[src/rtl/hilo_div_unit.sv]
// HI/LO register file with a restoring radix-2 divider. Captures multiply products,
// serves MTHI/MTLO writes, and runs DIV/DIVU over WIDTH+1 cycles while busy.
module hilo_div_unit #(
  parameter int unsigned WIDTH = 32,
  parameter int unsigned CNT_W = 6
) (
  input  logic             clk,
  input  logic             rst_n,
  input  logic             mult_we,
  input  logic [WIDTH-1:0] mult_hi,
  input  logic [WIDTH-1:0] mult_lo,
  input  logic             mthi,
  input  logic             mtlo,
  input  logic [WIDTH-1:0] wdata,
  input  logic             start,
  input  logic             div_signed,
  input  logic [WIDTH-1:0] dividend,
  input  logic [WIDTH-1:0] divisor,
  output logic             busy,
  output logic             done,
  output logic             div_by_zero,
  output logic [WIDTH-1:0] hi_out,
  output logic [WIDTH-1:0] lo_out
);

  typedef enum logic [1:0] {StIdle, StRun, StFix} state_e;

  state_e           state_q;
  logic [CNT_W-1:0] cnt_q;
  logic [WIDTH-1:0] hi_q, lo_q;
  logic [WIDTH-1:0] rem_q, quo_q, dmag_q, dividend_q;
  logic             quo_neg_q, rem_neg_q, dzero_q;
  logic             busy_q, done_q, dbz_q;

  // Operand magnitudes and result signs, sampled only when start is accepted.
  logic [WIDTH-1:0] a_mag, b_mag;
  logic             a_neg, b_neg;

  always_comb begin
    a_neg = div_signed & dividend[WIDTH-1];
    b_neg = div_signed & divisor[WIDTH-1];
    a_mag = a_neg ? -dividend : dividend;
    b_mag = b_neg ? -divisor : divisor;
  end

  // One restoring step: shift {rem, quo} left, trial-subtract with a 33-bit compare.
  logic [WIDTH:0]   rem_sh, trial;
  logic             no_borrow;
  logic [WIDTH-1:0] rem_nx, quo_nx;

  always_comb begin
    rem_sh    = {rem_q, quo_q[WIDTH-1]};
    trial     = rem_sh - {1'b0, dmag_q};
    no_borrow = ~trial[WIDTH];
    rem_nx    = no_borrow ? trial[WIDTH-1:0] : rem_sh[WIDTH-1:0];
    quo_nx    = {quo_q[WIDTH-2:0], no_borrow};
  end

  logic [WIDTH-1:0] lo_fix, hi_fix;
  logic             last_iter;

  always_comb begin
    lo_fix    = quo_neg_q ? -quo_q : quo_q;
    hi_fix    = rem_neg_q ? -rem_q : rem_q;
    if (dzero_q) begin
      lo_fix = '1;
      hi_fix = dividend_q;
    end
    last_iter = (cnt_q == CNT_W'(WIDTH - 1));
  end

  always_ff @(posedge clk) begin
    if (!rst_n) begin
      state_q    <= StIdle;
      cnt_q      <= '0;
      hi_q       <= '0;
      lo_q       <= '0;
      rem_q      <= '0;
      quo_q      <= '0;
      dmag_q     <= '0;
      dividend_q <= '0;
      quo_neg_q  <= 1'b0;
      rem_neg_q  <= 1'b0;
      dzero_q    <= 1'b0;
      busy_q     <= 1'b0;
      done_q     <= 1'b0;
      dbz_q      <= 1'b0;
    end else begin
      done_q <= 1'b0;
      dbz_q  <= 1'b0;
      unique case (state_q)
        StIdle: begin
          // start wins over any register write issued in the same cycle.
          if (start) begin
            rem_q      <= '0;
            quo_q      <= a_mag;
            dmag_q     <= b_mag;
            dividend_q <= dividend;
            quo_neg_q  <= a_neg ^ b_neg;
            rem_neg_q  <= a_neg;
            dzero_q    <= (divisor == '0);
            cnt_q      <= '0;
            busy_q     <= 1'b1;
            state_q    <= StRun;
          end else if (mult_we) begin
            hi_q <= mult_hi;
            lo_q <= mult_lo;
          end else begin
            if (mthi) hi_q <= wdata;
            if (mtlo) lo_q <= wdata;
          end
        end
        StRun: begin
          rem_q <= rem_nx;
          quo_q <= quo_nx;
          cnt_q <= cnt_q + CNT_W'(1);
          if (last_iter) state_q <= StFix;
        end
        StFix: begin
          hi_q    <= hi_fix;
          lo_q    <= lo_fix;
          dbz_q   <= dzero_q;
          done_q  <= 1'b1;
          busy_q  <= 1'b0;
          state_q <= StIdle;
        end
        default: state_q <= StIdle;
      endcase
    end
  end

  assign busy        = busy_q;
  assign done        = done_q;
  assign div_by_zero = dbz_q;
  assign hi_out      = hi_q;
  assign lo_out      = lo_q;

endmodule

[config.mk]
export PLATFORM = ihp-sg13g2
export DESIGN_NAME = hilo_div_unit
export DESIGN_NICKNAME = d
export VERILOG_FILES = /design/src/rtl/hilo_div_unit.sv
export SDC_FILE = /design/constraint.sdc
export NUM_CORES = 1
export LEC_CHECK = 0
export ABC_CLOCK_PERIOD_IN_PS = 8100
export BUFFER_PORTS_ARGS = -buffer_cell sg13g2_buf_2
export CAP_MARGIN = 5
export CORE_MARGIN = 17
export CORE_UTILIZATION = 50
export CTS_CLUSTER_SIZE = 8
export DETAILED_ROUTE_END_ITERATION = 8
export HOLD_SLACK_MARGIN = 0.08
export PLACE_DENSITY = 0.71
export SYNTH_ARGS = -nofsm -noshare
export SYNTH_HDL_FRONTEND = slang
export SYNTH_SLANG_ARGS = --single-unit
export TNS_END_PERCENT = 10
[constraint.sdc]
create_clock -name clk -period 8.1 [get_ports clk]
set_input_delay 1.62 -clock clk [delete_from_list [all_inputs] [get_ports clk]]
set_output_delay 1.62 -clock clk [all_outputs]
set_load 0.01 [all_outputs]
[ihp-sg13g2_excerpts/config.mk]
# Some lines of ihp-sg13g2/config.mk
# A value set with ?= is a default, which the design's own settings replace.
export DONT_USE_CELLS += \
sg13g2_lgcp_1 \
sg13g2_sighold \
sg13g2_slgcp_1 \
sg13g2_dfrbp_2
export IO_PLACER_V ?= Metal2
export IO_PLACER_H ?= Metal3
export MIN_ROUTING_LAYER    ?= Metal2
export MAX_ROUTING_LAYER    ?= Metal5
[ihp-sg13g2_excerpts/tech.lef]
# Some lines of ihp-sg13g2/lef/sg13g2_tech.lef
LAYER Metal2
  TYPE ROUTING ;
  DIRECTION VERTICAL ;
  PITCH 0.48 ;
  WIDTH 0.20 ;
END Metal2
LAYER Metal3
  TYPE ROUTING ;
  DIRECTION HORIZONTAL ;
  PITCH 0.42 ;
  WIDTH 0.20 ;
END Metal3
LAYER Metal4
  TYPE ROUTING ;
  DIRECTION VERTICAL ;
  PITCH 0.48 ;
  WIDTH 0.20 ;
END Metal4
LAYER Metal5
  TYPE ROUTING ;
  DIRECTION HORIZONTAL ;
  PITCH 0.42 ;
  WIDTH 0.20 ;
END Metal5
# Some lines of ihp-sg13g2/lef/sg13g2_stdcell.lef
SITE CoreSite
  CLASS CORE ;
  SIZE 0.48 BY 3.78 ;
END CoreSite
[ihp-sg13g2_excerpts/setRC.tcl]
# Some lines of ihp-sg13g2/setRC.tcl
# kohm/um and pF/um, for estimates until the routed wires are extracted.
set_layer_rc -layer Metal2 -resistance 2.53519E-03 -capacitance 1.69121E-04
set_layer_rc -layer Metal3 -resistance 1.54329E-03 -capacitance 1.82832E-04
set_layer_rc -layer Metal4 -resistance 6.31424E-04 -capacitance 1.66454E-04
set_layer_rc -layer Metal5 -resistance 6.84051E-04 -capacitance 8.57431E-05
set_wire_rc -signal -resistance 2.07259E-03 -capacitance 1.73072E-04
set_wire_rc -clock -resistance 2.48603E-03 -capacitance 1.44812E-04
[ihp-sg13g2_excerpts/cells.lib]
/* Parts of the Liberty data used for synthesis and timing (excerpt, values as in the source).
   Cells: for some kinds of gate, the type with the most total area after synthesis of the first
   run. It also covers part of the worst setup path after synthesis of the first run. Delay tables
   are given for some arcs of that path. Where several tables fit an arc's edges, the slowest sets
   its delay; tables that set no delay on this path are left out. Everything else is left out. */
/* ihp-sg13g2/lib/sg13g2_stdcell_typ_1p20V_25C.lib */
library (sg13g2_stdcell_typ_1p20V_25C) {
  delay_model : table_lookup;
  capacitive_load_unit (1,pf);
  leakage_power_unit : "1pW";
  time_unit : "1ns";
  voltage_unit : "1V";
  nom_temperature : 25;
  nom_voltage : 1.2;
  operating_conditions (sg13g2_stdcell_typ_1p20V_25C) {
    process : 1;
    temperature : 25;
    voltage : 1.2;
  }
  lu_table_template (TIMING_DELAY_7x7ds1) {
    variable_1 : input_net_transition;
    variable_2 : total_output_net_capacitance;
  }
  cell (sg13g2_a21oi_1) {
    area : 9.072;
    cell_leakage_power : 114.477;
    pin (Y) {
      direction : "output";
      function : "!((A1*A2)+B1)";
    }
    pin (A1) {
      direction : "input";
      capacitance : 0.00301392;
      rise_capacitance : 0.00298592;
      fall_capacitance : 0.00304192;
    }
    pin (A2) {
      direction : "input";
      capacitance : 0.00304949;
      rise_capacitance : 0.00309582;
      fall_capacitance : 0.00300316;
    }
    pin (B1) {
      direction : "input";
      capacitance : 0.00287829;
      rise_capacitance : 0.0029488;
      fall_capacitance : 0.00280779;
    }
  }
  cell (sg13g2_buf_4) {
    area : 14.5152;
    pin (X) {
      direction : "output";
      function : "A";
      timing () {
        related_pin : "A";
        timing_sense : positive_unate;
        timing_type : combinational;
        cell_fall (TIMING_DELAY_7x7ds1) {
          index_1 ("0.0186, 0.0966, 0.174, 0.3294, 0.6408, 1.263, 2.5074");
          index_2 ("0.001, 0.0936, 0.156, 0.2592, 0.432, 0.72, 1.2");
          values ( \
            "0.0624446, 0.126646, 0.162059, 0.219971, 0.3164, 0.47678, 0.744084", \
            "0.0998451, 0.165055, 0.200625, 0.258456, 0.354944, 0.515315, 0.782426", \
            "0.124525, 0.191821, 0.227359, 0.285247, 0.381483, 0.541902, 0.809068", \
            "0.159644, 0.231784, 0.267445, 0.325087, 0.421314, 0.581694, 0.848629", \
            "0.206049, 0.287523, 0.324136, 0.381138, 0.476863, 0.636349, 0.903047", \
            "0.260422, 0.356317, 0.393672, 0.451581, 0.546171, 0.704788, 0.970741", \
            "0.316414, 0.433542, 0.476436, 0.536923, 0.632485, 0.792146, 1.05667" \
          );
        }
      }
    }
    pin (A) {
      direction : "input";
      capacitance : 0.00370215;
      rise_capacitance : 0.0038592;
      fall_capacitance : 0.00354511;
    }
  }
  cell (sg13g2_dfrbpq_1) {
    area : 48.9888;
    cell_leakage_power : 510.516;
    pin (Q) {
      direction : "output";
      function : "IQ";
    }
    pin (CLK) {
      direction : "input";
      capacitance : 0.00276968;
      rise_capacitance : 0.00296935;
      fall_capacitance : 0.00253673;
    }
    pin (D) {
      direction : "input";
      capacitance : 0.00141962;
      rise_capacitance : 0.00140953;
      fall_capacitance : 0.00142972;
    }
    pin (RESET_B) {
      direction : "input";
      capacitance : 0.00508666;
      rise_capacitance : 0.00509659;
      fall_capacitance : 0.00507838;
    }
    ff (IQ,IQN) {
      clear : "RESET_B'";
      clocked_on : "CLK";
      next_state : "D";
    }
  }
  cell (sg13g2_nand2_1) {
    area : 7.2576;
    cell_leakage_power : 81.2456;
    pin (Y) {
      direction : "output";
      function : "!(A*B)";
    }
    pin (A) {
      direction : "input";
      capacitance : 0.00288593;
      rise_capacitance : 0.00292764;
      fall_capacitance : 0.00284422;
    }
    pin (B) {
      direction : "input";
      capacitance : 0.00297812;
      rise_capacitance : 0.00309603;
      fall_capacitance : 0.0028602;
    }
  }
  cell (sg13g2_nor2_1) {
    area : 7.2576;
    cell_leakage_power : 82.9235;
    pin (Y) {
      direction : "output";
      function : "!(A+B)";
    }
    pin (A) {
      direction : "input";
      capacitance : 0.00304068;
      rise_capacitance : 0.00301218;
      fall_capacitance : 0.00306918;
    }
    pin (B) {
      direction : "input";
      capacitance : 0.00291906;
      rise_capacitance : 0.00299277;
      fall_capacitance : 0.00284534;
    }
  }
  cell (sg13g2_xnor2_1) {
    area : 14.5152;
    cell_leakage_power : 194.767;
    pin (Y) {
      direction : "output";
      function : "!(A^B)";
    }
    pin (A) {
      direction : "input";
      capacitance : 0.00562179;
      rise_capacitance : 0.00565498;
      fall_capacitance : 0.0055886;
    }
    pin (B) {
      direction : "input";
      capacitance : 0.00508831;
      rise_capacitance : 0.00510961;
      fall_capacitance : 0.00506701;
    }
  }
  cell (sg13g2_xor2_1) {
    area : 14.5152;
    pin (X) {
      direction : "output";
      function : "(A^B)";
      timing () {
        related_pin : "B";
        timing_sense : positive_unate;
        timing_type : combinational;
        when : "!A";
        cell_fall (TIMING_DELAY_7x7ds1) {
          index_1 ("0.0186, 0.0966, 0.174, 0.3294, 0.6408, 1.263, 2.5074");
          index_2 ("0.001, 0.0234, 0.039, 0.0648, 0.108, 0.18, 0.3");
          values ( \
            "0.0809645, 0.141876, 0.177067, 0.234528, 0.330408, 0.490294, 0.756544", \
            "0.112178, 0.174534, 0.210026, 0.267472, 0.363279, 0.522967, 0.78912", \
            "0.133433, 0.197358, 0.233275, 0.290774, 0.386687, 0.546587, 0.812502", \
            "0.163567, 0.230612, 0.266597, 0.324382, 0.420676, 0.5805, 0.846538", \
            "0.203263, 0.277128, 0.313833, 0.37142, 0.467291, 0.6271, 0.893498", \
            "0.253888, 0.337879, 0.376417, 0.43392, 0.530161, 0.689753, 0.955462", \
            "0.313236, 0.417072, 0.460775, 0.52154, 0.618794, 0.779204, 1.04564" \
          );
        }
      }
    }
    pin (A) {
      direction : "input";
      capacitance : 0.00574527;
      rise_capacitance : 0.00581365;
      fall_capacitance : 0.00567688;
    }
    pin (B) {
      direction : "input";
      capacitance : 0.00513561;
      rise_capacitance : 0.00521677;
      fall_capacitance : 0.00505445;
    }
  }
}
# Word-level counts from Yosys, hierarchy flattened

Index checks and enable logic that the tools add are counted.

Divide/modulo/power cells: 0
Add/sub/neg operators: 6
Multiply operators: 0
Muxes and demuxes: 27
Reductions and logical operators: 11
Bitwise gates (word level): 4
$lt $le $gt $ge: 0
Equality and inequality tests: 8
Shifts and indexed selects: 0

Operators with widths:

| cell                  | number |
|---|---|
| $mux W32              | 15 |
| $pmux W32 S2          | 4 |
| $neg A32 Y32          | 4 |
| $sub A33 B32 Y33      | 1 |
| $logic_not A32 Y1     | 1 |
| $pmux W6 S2           | 1 |
| $reduce_and A2 Y1     | 5 |
| $add A6 B1 Y6 const B | 1 |
| $eq A6 B5 Y1 const B  | 1 |
| $mux W6               | 1 |
| $ne A2 B2 Y1 const B  | 3 |
| $ne A3 B3 Y1 const B  | 2 |
| $reduce_and A3 Y1     | 2 |
| $mux W2               | 2 |
| $pmux W2 S2           | 1 |
| $reduce_bool A2 Y1    | 2 |
| $and A1 B1 Y1         | 2 |
| $eq A2 B1 Y1 const B  | 1 |
| $eq A2 B2 Y1 const B  | 1 |
| $logic_not A2 Y1      | 1 |
| $mux W1               | 2 |
| $pmux W1 S2           | 1 |
| $not A1 Y1            | 1 |
| $xor A1 B1 Y1         | 1 |

Memories: 0
Input bits: 167
Memory bits (writable): 0
Memory bits (read-only): 0
Latch bits: 0
Output and inout bits: 67
Bits in registers: 206
Word-level logic and storage cells: 70

# Longest topological paths before layout

Gate-level depths: netlist of the first run.

Depth after elaboration: 4
Depth in mapped cells: 21
Gate-level depth less buffers: 13

# Least setup slack after synthesis of the first run

Ideal clock, no wire load.

Path type: input to register
From: input divisor[0]
To: register dmag_q[30]
Required time: 7.974 ns
Library setup time: 0.126 ns
Arrival time: 3.621 ns
Path buffers: 4
Setup slack: 4.353 ns
Stages on the path: 17
Path through: buf_4 -> nor4_2 -> and4_1 -> buf_2 -> nand4_1 -> nor4_2 -> and4_1 -> buf_2 -> nand4_1 -> buf_4 -> nor4_2 -> nand3b_1 -> nor3_2 -> nor2_1 -> xor2_1 -> nor2_1 -> nor3_1

Longest elaborated chain between the ends: 2

RTL lines:

| element              | RTL line | source |
|---|---|---|
| from (decl)          | 18       | `input logic [WIDTH-1:0] divisor,` |
| $neg A32 Y32         | 43       | `b_mag = b_neg ? -divisor : divisor;` |
| $mux W32             | 43       |  |
| to (signal assigned) | 97       | `dmag_q <= b_mag;` |
| to (decl)            | 31       | `logic [WIDTH-1:0] rem_q, quo_q, dmag_q, dividend_q;` |

Every way passes these cells.
A chain may end at the register's enable or synchronous reset.

# Final worst setup path of the first run

Ends and elaborated chain as after synthesis.

# Use of the excerpt's cells after synthesis of the first run

Instances and area:

| cell             | number | total area (um2) |
|---|---|---|
| dfrbpq_1         | 206    | 10091.7 |
| a21oi_1          | 234    | 2122.8 |
| nand2_1          | 265    | 1923.3 |
| xnor2_1          | 118    | 1712.8 |
| nor2_1           | 218    | 1582.2 |
| xor2_1           | 60     | 870.9 |
| buf_4            | 16     | 232.2 |
| other types (32) | 934    | 9262.1 |
| total            | 2051   | 27798.0 |

# Cell delays on the worst setup path before layout of the first run

Ideal clock, no wire load.

Path type: input to register
Arrival at the input port: 1.6200 ns

Arcs:

| cell     | arc    | edge in and out | input slew (ns) | load (pF) | arc delay (ns) |
|---|---|---|---|---|---|
| buf_4    | A to X | fall to fall    | 0.0000          | 0.0178    | 0.0652 |
| nor4_2   | A to Y | fall to rise    | 0.0281          | 0.0082    | 0.1572 |
| and4_1   | D to X | rise to rise    | 0.1303          | 0.0027    | 0.1828 |
| buf_2    | A to X | rise to rise    | 0.0382          | 0.0123    | 0.0829 |
| nand4_1  | D to Y | rise to fall    | 0.0377          | 0.0104    | 0.1646 |
| nor4_2   | D to Y | fall to rise    | 0.1530          | 0.0118    | 0.1667 |
| and4_1   | D to X | rise to rise    | 0.1724          | 0.0027    | 0.1940 |
| buf_2    | A to X | rise to rise    | 0.0389          | 0.0092    | 0.0784 |
| nand4_1  | D to Y | rise to fall    | 0.0317          | 0.0036    | 0.1076 |
| buf_4    | A to X | fall to fall    | 0.0817          | 0.0167    | 0.1037 |
| nor4_2   | C to Y | fall to rise    | 0.0298          | 0.0122    | 0.1621 |
| nand3b_1 | B to Y | rise to fall    | 0.1641          | 0.0114    | 0.1688 |
| nor3_2   | C to Y | fall to rise    | 0.1324          | 0.0087    | 0.1132 |
| nor2_1   | A to Y | rise to fall    | 0.1063          | 0.0050    | 0.0668 |
| xor2_1   | B to X | fall to fall    | 0.0436          | 0.0028    | 0.0960 |
| nor2_1   | B to Y | fall to rise    | 0.0480          | 0.0030    | 0.0562 |
| nor3_1   | C to Y | rise to fall    | 0.0517          | 0.0014    | 0.0350 |

Arrival time: 3.6212 ns
Required time: 7.9744 ns
Setup slack: 4.3532 ns

==> impl_results.md, run 1 <==
- Status: completed
- Hold Buf Count CTS: 0
- Initial antenna violation count: 0
- Clk_skew: 7.95 ps
- CTS root buffer: buf_8
- TNS Setup: 0 ps
- Ys Warns: 1
- GPL Wtd Cong: 0.586
- Wire length of the first global-routing pass: 98400 um
- Buffers on Ports: 233
- CP Class: input port to flop
- FMAX: 260 MHz
- CTS buffer count: 31
- Worst setup path end: dmag_q[30]
- Crit path launch type: input port
- RSZ-0062 raised after global routing: no
- Int Pwr: 2.12 mW
- CTS tree: built
- Avg Cell Area, Syn: 13.6 um2
- Sw Share: 0.203
- Starting Density: 0.513
- Share of layout cells above drive strength 1: 0.120
- Worst setup path startpoint: divisor[0]
- Resize count post-CTS: 0
- Slew Limit Fails: 0
- Worst Hold Class: flop to flop
- Die Ht: 270 um
- Die ar.: 72800 um2
- Fill cell count: 3137
- Part of the Yosys area used for sequential elements: 0.363
- Max-fanout violation count: 0
- VDD IR max: 2.80 mV
- Worst-path maximum fanout: 5
- Fin. Hold Viols: 0
- Final HPWL DP: 52300 um
- Cell accounting for the most synthesized area: dfrbpq_1
- Clock power share: 0.323
- R2R setup slack: 4780 ps
- Number of well taps: 0
- Reg2reg end: rem_q[2]
- Post-synth top area share: 0.363
- Clock latency on the worst-skew pair: 310 ps
- Syn-to-layout area delta: 12.8%
- Total chip power: 2.66 mW
- Seq cells post-synth: 206
- N_diodes: 0
- Final WL: 63700 um
- Synth Instances: 2051
- Drt initial violations: 975
- Final period util: 0.474
- Setup violators final: 0
- Max-slew headroom: 0.829
- Max clock buf depth: 3
- Worst-path clk slew: 30 ps
- Arrival time at the worst endpoint: 4030 ps
- DRC: 0
- I/O pin count: 234
- Vias per std cell: 6.04
- Worst r2r src: rem_q[15]
- Type of element capturing the critical path: flop
- Wire length per cell: 26.2 um
- Die extent in x: 270 um
- Core box area: 54200 um2
- H-tree Lvls: 2
- Pre-Repair DR Iteration Count: 5
- Synth area leaders: dfrbpq_1 36%, a21oi_1 7.6%, nand2_1 6.9%
- Most frequent cells in the layout: 265 x nand2_1, 234 x a21oi_1, 233 x buf_2
- Share of power burned in registers: 0.557
- CP max-delay cell: nand4_1
- # Max-Cap Violations: 0
- WP data required: 8290 ps
- Post-CTS setup buffers: 0
- Max incr delay on CP: 310 ps
- Combinational Power Share: 0.120
- CTS Sinks: 206
- Synth unique cells: 39
- Switch Pwr: 0.540 mW
- P per Cell Area: 84.9 nW/um2
- FF-to-FF path depth: 16
- Via count: 14700
- Crit-path cells: buf_2, nor4_2, and4_1, nand4_1, nor4_2, and4_1, nand4_1, nor4_2, nand3b_1, nor3_2, nor2_1, xor2_1, nor2_1, nor3_1
- GRT Residual Overflow: 0
- Vias in the first global route: 14600
- Clock period minus worst slack: 3840 ps
- Syn Std Cell Area: 27800 um2
- Final nets: 2595
- GRT Total Usage: 0.112
- Ys flop type: dfrbpq_1
- Largest net degree at the start of global routing: 9
- Rows: 61
- Most used cell, CP: nor4_2
- Pleak: 1560 nW
- ANT nets after route: 0
- Most common cell after layout, fill and taps aside: nand2_1
- Worst Tran Pin Value: 430 ps
[flip-flops by register name (all words and copies together) (netlist names)]
name	flops
cnt_q	6
rem_neg_q	1
done	1
quo_neg_q	1
hi_out	32
dividend_q	32
div_by_zero	1
busy	1
dzero_q	1
quo_q	32
dmag_q	32
lo_out	32
rem_q	32
state_q	2
[cell usage after synthesis (all sizes together) (31+ instances only)]
cell,count
xor2,60
nand2b,43
nand2,268
xnor2,118
nor2,218
nor3,87
buf,258
nand3,39
dfrbpq,206
a21oi,235
o21ai,164
nor4,31
inv,81
nor2b,63
a221oi,85
[critical path, delay by kind of cell]
family        cells  cell delay (ps)
simple gates     12             2220
buf+inv           1               90
xor+xnor          1              100
[worst min path at each step]
stage                        start    endpoint  slack (ps)  cells after the start
after floorplan           cnt_q[5]  state_q[1]         250                      1
after global placement    cnt_q[5]  state_q[1]         260                      1
after detailed placement  cnt_q[5]  state_q[1]         270                      1
after CTS                 cnt_q[5]  state_q[1]         280                      1
after global routing      cnt_q[5]  state_q[1]         290                      1
final                     cnt_q[5]  state_q[1]         280                      1
[area by class of cell]
| type | count | area (um2) | area share |
|---|---|---|---|
| inverters | 81 | 452 | 0.0144 |
| tie cells | 206 | 1500 | 0.0477 |
| multi-input cells | 1505 | 14600 | 0.466 |
| clock inverters | 1 | 7.26 | 0.000231 |
| repair buffers | 397 | 3300 | 0.105 |
| clock buffers | 33 | 1390 | 0.0443 |
| flip-flops and latches | 206 | 10100 | 0.322 |
[per-layer routing]
layer   global-route usage  wire [um]  up-vias
Metal5                   0         52        -
Metal4            0.000766       2870        8
Metal3               0.172      27300      452
Metal2               0.286      33400     6631
Metal1                   -          -     7579
[power by group through the flow]
| stage | sequential, mW | combinational, mW | clock (mW) |
|---|---|---|---|
| global route | 1.49 | 0.357 | 0.900 |
| global placement | 1.49 | 0.308 | 0 |
| finish | 1.48 | 0.319 | 0.860 |
| detailed placement | 1.49 | 0.314 | 0 |
| floorplan | 1.47 | 0.231 | 0 |
| CTS | 1.48 | 0.316 | 0.865 |
[through the flow]
step           cell area, um2   util  hold slack (ps)  setup slack, ps  cells
2_1_floorplan           29300      -              250             4350   2256
3_3_place_gp            30000  0.552              264             4080   2395
3_5_place_dp            30000  0.552              267             3970   2395
4_1_cts                 31400  0.578              275             4300   2429
5_1_grt                 31400  0.578              289             4050   2429
6_report                31400  0.578              278             4260   2429
[cells by family after synthesis]
group,Yosys count,synth area share
buffers and inverters,339,0.111
multiplexers,3,0.00202
AO/OA/AOI/OAI,504,0.183
flip-flops,206,0.363
other,1,0.000261
XOR/XNOR,178,0.0929
AND/OR/NAND/NOR,820,0.247
Power figures use the tool's default switching activity.
==> run 2, diff against run 1 <==
ABC_AREA = 1   (was not set)
ABC_CLOCK_PERIOD_IN_PS = 3300   (was 8100)
PLACE_DENSITY = 0.75   (was 0.71)
clock period = 3.3 ns   (was 8.1 ns; I/O delays follow)
==> run 2 against run 1 <==
Against the previous run: the run now ends with setup timing unresolved; die area decreased by 6.2%; sequential share of layout area down 0.24 points; cell count is 7.6% higher; wire length is 6.2% higher; hold slack gained 25 ps; power grew to 3.1 times the previous value; non-clock buffer count is 98 higher; combinational power grew to 7.1 times the previous value; area after synthesis decreased by 7.1%; synthesized cell count about the same; largest cell class unchanged.
==> impl_results.md, run 2 <==
- Buffers on Ports: 233 (unchanged)
- Arrival time at the worst endpoint: 3530 ps (was 4030 ps)
- Crit. path cell count: 38 (was 14)
- CTS tree: built (unchanged)
- Post-DP Area: 29700 um2 (was 30000 um2)
- Syn Std Cell Area: 25800 um2 (was 27800 um2)
- GRT Residual Overflow: 0 (unchanged)
- Pleak: 1330 nW (was 1560 nW)
- Metal3 WL: 28300 um (was 27300 um)
- # Max-Cap Violations: 0 (unchanged)
- GPL Wtd Cong: 0.543 (was 0.586)
- Die Ht: 261 um (was 270 um)
- Worst r2r src: rem_q[0] (was rem_q[15])
- CP max-delay cell: dfrbpq_2 (was nand4_1)
- Final nets: 2779 (was 2595)
- Ys flop type: dfrbpq_1 (unchanged)
- P per Cell Area: 257 nW/um2 (was 84.9 nW/um2)
- VDD IR max: 9.56 mV (was 2.80 mV)
- Share of layout cells above drive strength 1: 0.147 (was 0.120)
- Worst path top cell family by delay: simple AND/OR/NAND/NOR gates (unchanged)
- Final worst-path setup slack: -59.9 ps (was 4260 ps)
- Die extent in x: 261 um (was 270 um)
- Cell accounting for the most synthesized area: dfrbpq_1 (unchanged)
- I/O pin count: 234 (unchanged)
- Worst-path maximum fanout: 3 (was 5)
- FF-to-FF path depth: 38 (was 16)
- Status: complete, but fails checks (was completed)
- Clk_skew: 9.02 ps (was 7.95 ps)
- Die ar.: 68300 um2 (was 72800 um2)
- Number of well taps: 0 (unchanged)
- Most used cell, CP: nor2_2 (was nor4_2)
- Failing checks: setup timing
- Final Instance Area: 31600 um2 (was 31400 um2)
- Worst Tran Pin Value: 484 ps (was 430 ps)
- Vias in the first global route: 14600 (about the same)
- Worst-path clk slew: 30 ps (about the same)
- DRC: 0 (unchanged)
- Starting Density: 0.511 (was 0.513)
- Synth Instances: 2049 (was 2051)
- Avg Cell Area, Syn: 12.6 um2 (was 13.6 um2)
- Clock latency on the worst-skew pair: 310 ps (about the same)
- Drt initial violations: 1081 (was 975)
- FMAX: 298 MHz
- CTS buffer count: 31 (unchanged)
- R2R setup slack: -60 ps (was 4780 ps)
- Worst setup path end: hi_out[30] (was dmag_q[30])
- Clock period minus worst slack: 3360 ps
- Max clock buf depth: 3 (unchanged)
- Total chip power: 8.13 mW (was 2.66 mW)
- Reg2reg end: hi_out[30] (was rem_q[2])
- ANT nets after route: 0 (unchanged)
- Worst setup path startpoint: rem_q[0] (was divisor[0])
- CTS root buffer: buf_8 (unchanged)
- Max incr delay on CP: 190 ps (was 310 ps)
- Wire length of the first global-routing pass: 101000 um (was 98400 um)
- Final HPWL DP: 55700 um (was 52300 um)
- Crit path launch type: flop (was input port)
- Rows: 59 (was 61)
- Synth cell count leaders: 348 x a21oi_1, 292 x nand2_1, 273 x o21ai_1 (was 265 x nand2_1, 234 x a21oi_1, 218 x nor2_1)
- Pre-Repair DR Iteration Count: 5 (unchanged)
- Dominant cell by count in the synthesized netlist: a21oi_1 (was nand2_1)
- Slew Limit Fails: 0 (unchanged)
- Via count: 15500 (was 14700)
- Part of the Yosys area used for sequential elements: 0.391 (was 0.363)
- GRT Total Usage: 0.125 (was 0.112)
- Fin. Hold Viols: 0 (unchanged)
- Setup violators final: 3 (was 0)
- Max-fanout violation count: 0 (unchanged)
- Metal2 WL: 34400 um (was 33400 um)
- Max-slew headroom: 0.807 (was 0.829)
- Synth unique cells: 31 (was 39)
- Routed wl Metal4: 4890 um (was 2870 um)
- RSZ-0062 raised after global routing: yes (was no)
- WP data required: 3470 ps (was 8290 ps)
- Critical path buffers and inverters: 8 (was 1)
- Wire length per cell: 25.9 um (was 26.2 um)
- H-tree Lvls: 2 (unchanged)
- Most frequent cells in the layout: 345 x a21oi_1, 283 x nand2_1, 273 x o21ai_1 (was 265 x nand2_1, 234 x a21oi_1, 233 x buf_2)
- CTS Sinks: 206 (unchanged)
- Initial antenna violation count: 0 (unchanged)
- Syn-to-layout area delta: 22.4% (was 12.8%)
- Type of element capturing the critical path: flop (unchanged)
- Ys Warns: 1 (unchanged)
- CP Class: flop to flop (was input port to flop)
- Worst Hold Class: flop to flop (unchanged)
- Synth area leaders: dfrbpq_1 39%, a21oi_1 12%, o21ai_1 9.6% (was dfrbpq_1 36%, a21oi_1 7.6%, nand2_1 6.9%)
- Seq cells post-synth: 206 (unchanged)
- Final period util: 1.02
- Largest net degree at the start of global routing: 9 (unchanged)
- Final WL: 67700 um (was 63700 um)
- Most common cell after layout, fill and taps aside: a21oi_1 (was nand2_1)
- Post-synth top area share: 0.391 (was 0.363)
- N_diodes: 0 (unchanged)
- Pre-CTS WS: -365 ps (was 3970 ps)
- Vias per std cell: 5.92 (was 6.04)
- Core box area: 50500 um2 (was 54200 um2)
run 2: changes by cell type after synthesis, sizes merged, moves of 46 or more:
cell	before	now
nor2	218	148
o21ai	164	273
a221oi	85	1
nand3	39	156
xnor2	118	72
a21oi	235	351
buf	258	170
inv	81	233
nor3	87	25
nor2b	63	16
run 2: worst register-to-register path, delay by kind of cell, from the launching register on:
kind	cells	stage delay [ps]
flip-flops	1	190
AND/OR/NAND/NOR	26	2210
AO/OA/AOI/OAI	3	370
buffers and inverters	8	360
XOR/XNOR	1	100
run 2: metal layers:
metal,global-route usage,vias up,share of wire
Metal1,-,7810,-
Metal2,0.321,7036,0.51
Metal3,0.187,620,0.42
Metal4,0.00807,9,0.072
Metal5,0.000201,-,0.00089
run 2: area by class of cell:
type / instances / area [um2]
clock buffer: 33 / 1390
inverter: 233 / 1310
timing repair buffer: 495 / 4110
sequential: 206 / 10100
fill: 2781 / 18900
tie: 206 / 1500
clock inverter: 1 / 7.26
multi-input combinational: 1439 / 13200
run 2: metrics by stage:
step	utilization	instances	hold slack [ps]	TNS, ps
final	0.626	2613	303	-136
after global routing	0.626	2613	316	-5410
after CTS	0.616	2571	304	-66.5
after detailed placement	0.588	2536	296	-1230
after global placement	0.588	2536	292	-635
after floorplan	-	2254	267	0
run 2: worst min-delay path by stage:
stage / startpoint / endpoint / slack, ps / depth (start not counted)
floorplan: dividend_q[31] / dividend_q[31] / 270 / 2
global placement: quo_q[28] / quo_q[28] / 290 / 2
detailed placement: lo_out[3] / lo_out[3] / 300 / 2
CTS: lo_out[3] / lo_out[3] / 300 / 2
global route: lo_out[3] / lo_out[3] / 320 / 2
finish: lo_out[3] / lo_out[3] / 300 / 2
run 2: what timing repair did:
action                                  CTS  global route
gates resized for setup                   1            48
hold buffers                              0             0
endpoints found under the setup margin    5            53
setup buffers                             1            42
cloned                                    0             0
pin swaps                                 0            29
run 2: cells by family (layout without fill, tap and decap cells):
kind of cell	after synthesis	after routing	synth area share
flops	206	206	0.391
buf+inv	403	762	0.103
compound gates	648	648	0.231
other cells	1	206	0.000281
simple gates	700	700	0.225
xor+xnor	91	91	0.0511
run 2: power breakdown:
group	switching (mW)	total, mW	internal (mW)
clock	0.753	2.09	1.34
sequential	0.133	3.79	3.66
combinational	1.35	2.25	0.897
total	2.24	8.13	5.89
==> run 3, diff against run 2 <==
CELL_PAD_IN_SITES_DETAIL_PLACEMENT = 0   (was not set)
CELL_PAD_IN_SITES_GLOBAL_PLACEMENT = 1   (was not set)
CORE_UTILIZATION = 41   (was 50)
CTS_BUF_LIST = sg13g2_buf_4 sg13g2_buf_8   (was not set)
HOLD_SLACK_MARGIN = 0.03   (was 0.08)
PLACE_DENSITY = not set   (was 0.75)
PLACE_DENSITY_LB_ADDON = 0.1   (was not set)
==> run 3 against run 2 <==
Against the previous run: the flow now finishes without violations; sequential share of layout area up 0.23 points; register-to-register slack better by 80 ps; sequential power about the same; clock power down 33%; critical path depth down 1; critical endpoint is now lo_out[31].
==> impl_results.md, run 3 (synthesis results as in run 2) <==
- Status: completed (was complete, but fails checks)
- Final period util: 0.995 (was 1.02)
- GRT Total Usage: 0.113 (was 0.125)
- Max-slew headroom: 0.796 (was 0.807)
- Wire length of the first global-routing pass: 105000 um (was 101000 um)
- CP max-delay cell: dfrbpq_2 (unchanged)
- Vias per std cell: 5.79 (was 5.92)
- Wire length per cell: 27.9 um (was 25.9 um)
- Fill cell count: 3849 (was 2781)
- Max incr delay on CP: 200 ps (was 190 ps)
- Final nets: 2815 (was 2779)
- Final HPWL DP: 61300 um (was 55700 um)
- Hold path cells: 2 (unchanged)
- Max-fanout violation count: 0 (unchanged)
- Syn-to-layout area delta: 21.5% (was 22.4%)
- VDD IR max: 5.44 mV (was 9.56 mV)
- CTS root buffer: buf_8 (unchanged)
- CP Class: flop to flop (unchanged)
- Initial antenna violation count: 0 (unchanged)
- ANT nets after route: 0 (unchanged)
- Worst Tran Pin Value: 512 ps (was 484 ps)
- Worst-path maximum fanout: 4 (was 3)
- Via count: 15300 (was 15500)
- Buffers on Ports: 233 (unchanged)
- Final WL: 73900 um (was 67700 um)
- Dpl cells: 2536 (unchanged)
- GRT Residual Overflow: 0 (unchanged)
- Fin. Hold Viols: 0 (unchanged)
- CTS tree: built (unchanged)
- Setup violators final: 0 (was 3)
- Drt initial violations: 1007 (was 1081)
- # Max-Cap Violations: 0 (unchanged)
- Starting Density: 0.420 (was 0.511)
- Slew Limit Fails: 0 (unchanged)
- Most common cell after layout, fill and taps aside: a21oi_1 (unchanged)
- Clock period minus worst slack: 3280 ps (was 3360 ps)
- Worst Hold Class: flop to flop (unchanged)
- Pleak: 1980 nW (was 1330 nW)
- Arrival time at the worst endpoint: 3430 ps (was 3530 ps)
- WP data required: 3450 ps (was 3470 ps)
- FF-to-FF path depth: 37 (was 38)
- I/O pin count: 234 (unchanged)
- Pre-Repair DR Iteration Count: 6 (was 5)
- Fin cells: 2650 (was 2613)
- Clk_skew: 7.43 ps (was 9.02 ps)
- Crit path launch type: flop (unchanged)
- CTS buffer count: 31 (unchanged)
- Pre-CTS WS: -336 ps (was -365 ps)
- Die extent in x: 285 um (was 261 um)
- Vias in the first global route: 14600 (about the same)
- Post-layout util: 0.510 (was 0.626)
- Max clock buf depth: 3 (unchanged)
- Clock latency on the worst-skew pair: 280 ps (was 310 ps)
- Rows: 65 (was 59)
- Total chip power: 7.49 mW (was 8.13 mW)
- Die Ht: 285 um (was 261 um)
- Core box area: 61600 um2 (was 50500 um2)
- DRC: 0 (unchanged)
- CTS Sinks: 206 (unchanged)
- Most frequent cells in the layout: 342 x a21oi_1, 283 x buf_1, 273 x o21ai_1 (was 345 x a21oi_1, 283 x nand2_1, 273 x o21ai_1)
- N_diodes: 0 (unchanged)
- P per Cell Area: 238 nW/um2 (was 257 nW/um2)
- Number of well taps: 0 (unchanged)
- Fin Hold WS: 299 ps (was 303 ps)
- Final worst-path setup slack: 17.9 ps (was -59.9 ps)
- Share of layout cells above drive strength 1: 0.155 (was 0.147)
- Most used cell, CP: nor2_2 (unchanged)
- Die ar.: 81200 um2 (was 68300 um2)
- Largest net degree at the start of global routing: 9 (unchanged)
- Hold Buf Count CTS: 0 (unchanged)
- Worst-path clk slew: 40 ps (was 30 ps)
- H-tree Lvls: 2 (unchanged)
- RSZ-0062 raised after global routing: yes (unchanged)
- Type of element capturing the critical path: flop (unchanged)
- FMAX: 305 MHz (was 298 MHz)
- GPL Wtd Cong: 0.482 (was 0.543)
-- run 3: what timing repair did --
| item | 4_1_cts | 5_1_grt |
|---|---|---|
| gates resized for setup | 2 | 72 |
| pin swaps | 1 | 44 |
| setup buffers | 2 | 77 |
| endpoints found under the setup margin | 4 | 57 |
| gates cloned | 0 | 0 |
-- run 3: cell type report --
cell class	count	area, um2	share of cell area
Inverter	233	1320	0.0420
Multi-Input combinational cell	1439	13300	0.424
Tie cell	206	1500	0.0476
Clock buffer	33	778	0.0248
Clock inverter	2	10.9	0.000347
Timing Repair Buffer	531	4390	0.140
Sequential cell	206	10100	0.322
-- run 3: routing by layer --
| metal | wire length (um) | GRT usage |
|---|---|---|
| Metal5 | 96 | 0 |
| Metal4 | 3750 | 0.00395 |
| Metal3 | 31500 | 0.176 |
| Metal2 | 38600 | 0.285 |
-- run 3: worst paths after layout --
| path | slack, ps | to | start |
|---|---|---|---|
| hold / removal | 300 | dividend_q[31] | dividend_q[31] |
| setup / recovery | 20 | lo_out[31] | quo_q[1] |
| hold reg to reg | 300 | dividend_q[31] | dividend_q[31] |
| setup reg to reg | 20 | lo_out[31] | quo_q[1] |
-- run 3: power breakdown --
| part | switching, mW | internal, mW | total, mW |
|---|---|---|---|
| combinational | 1.36 | 0.940 | 2.30 |
| clock | 0.662 | 0.739 | 1.40 |
| sequential | 0.133 | 3.65 | 3.78 |
| total | 2.15 | 5.33 | 7.49 |
-- run 3: critical path: cells and delay by family (launching register included) --
kind	cells	cell delay, ps
flops	1	200
buf+inv	9	410
simple gates	23	2050
compound gates	5	490
-- run 3: through the flow --
step / area (um2) / setup TNS [ps]
floorplan: 27300 / 0
global placement: 29700 / -790
detailed placement: 29700 / -1600
CTS: 30500 / 0
global route: 31400 / -3170
finish: 31400 / 0
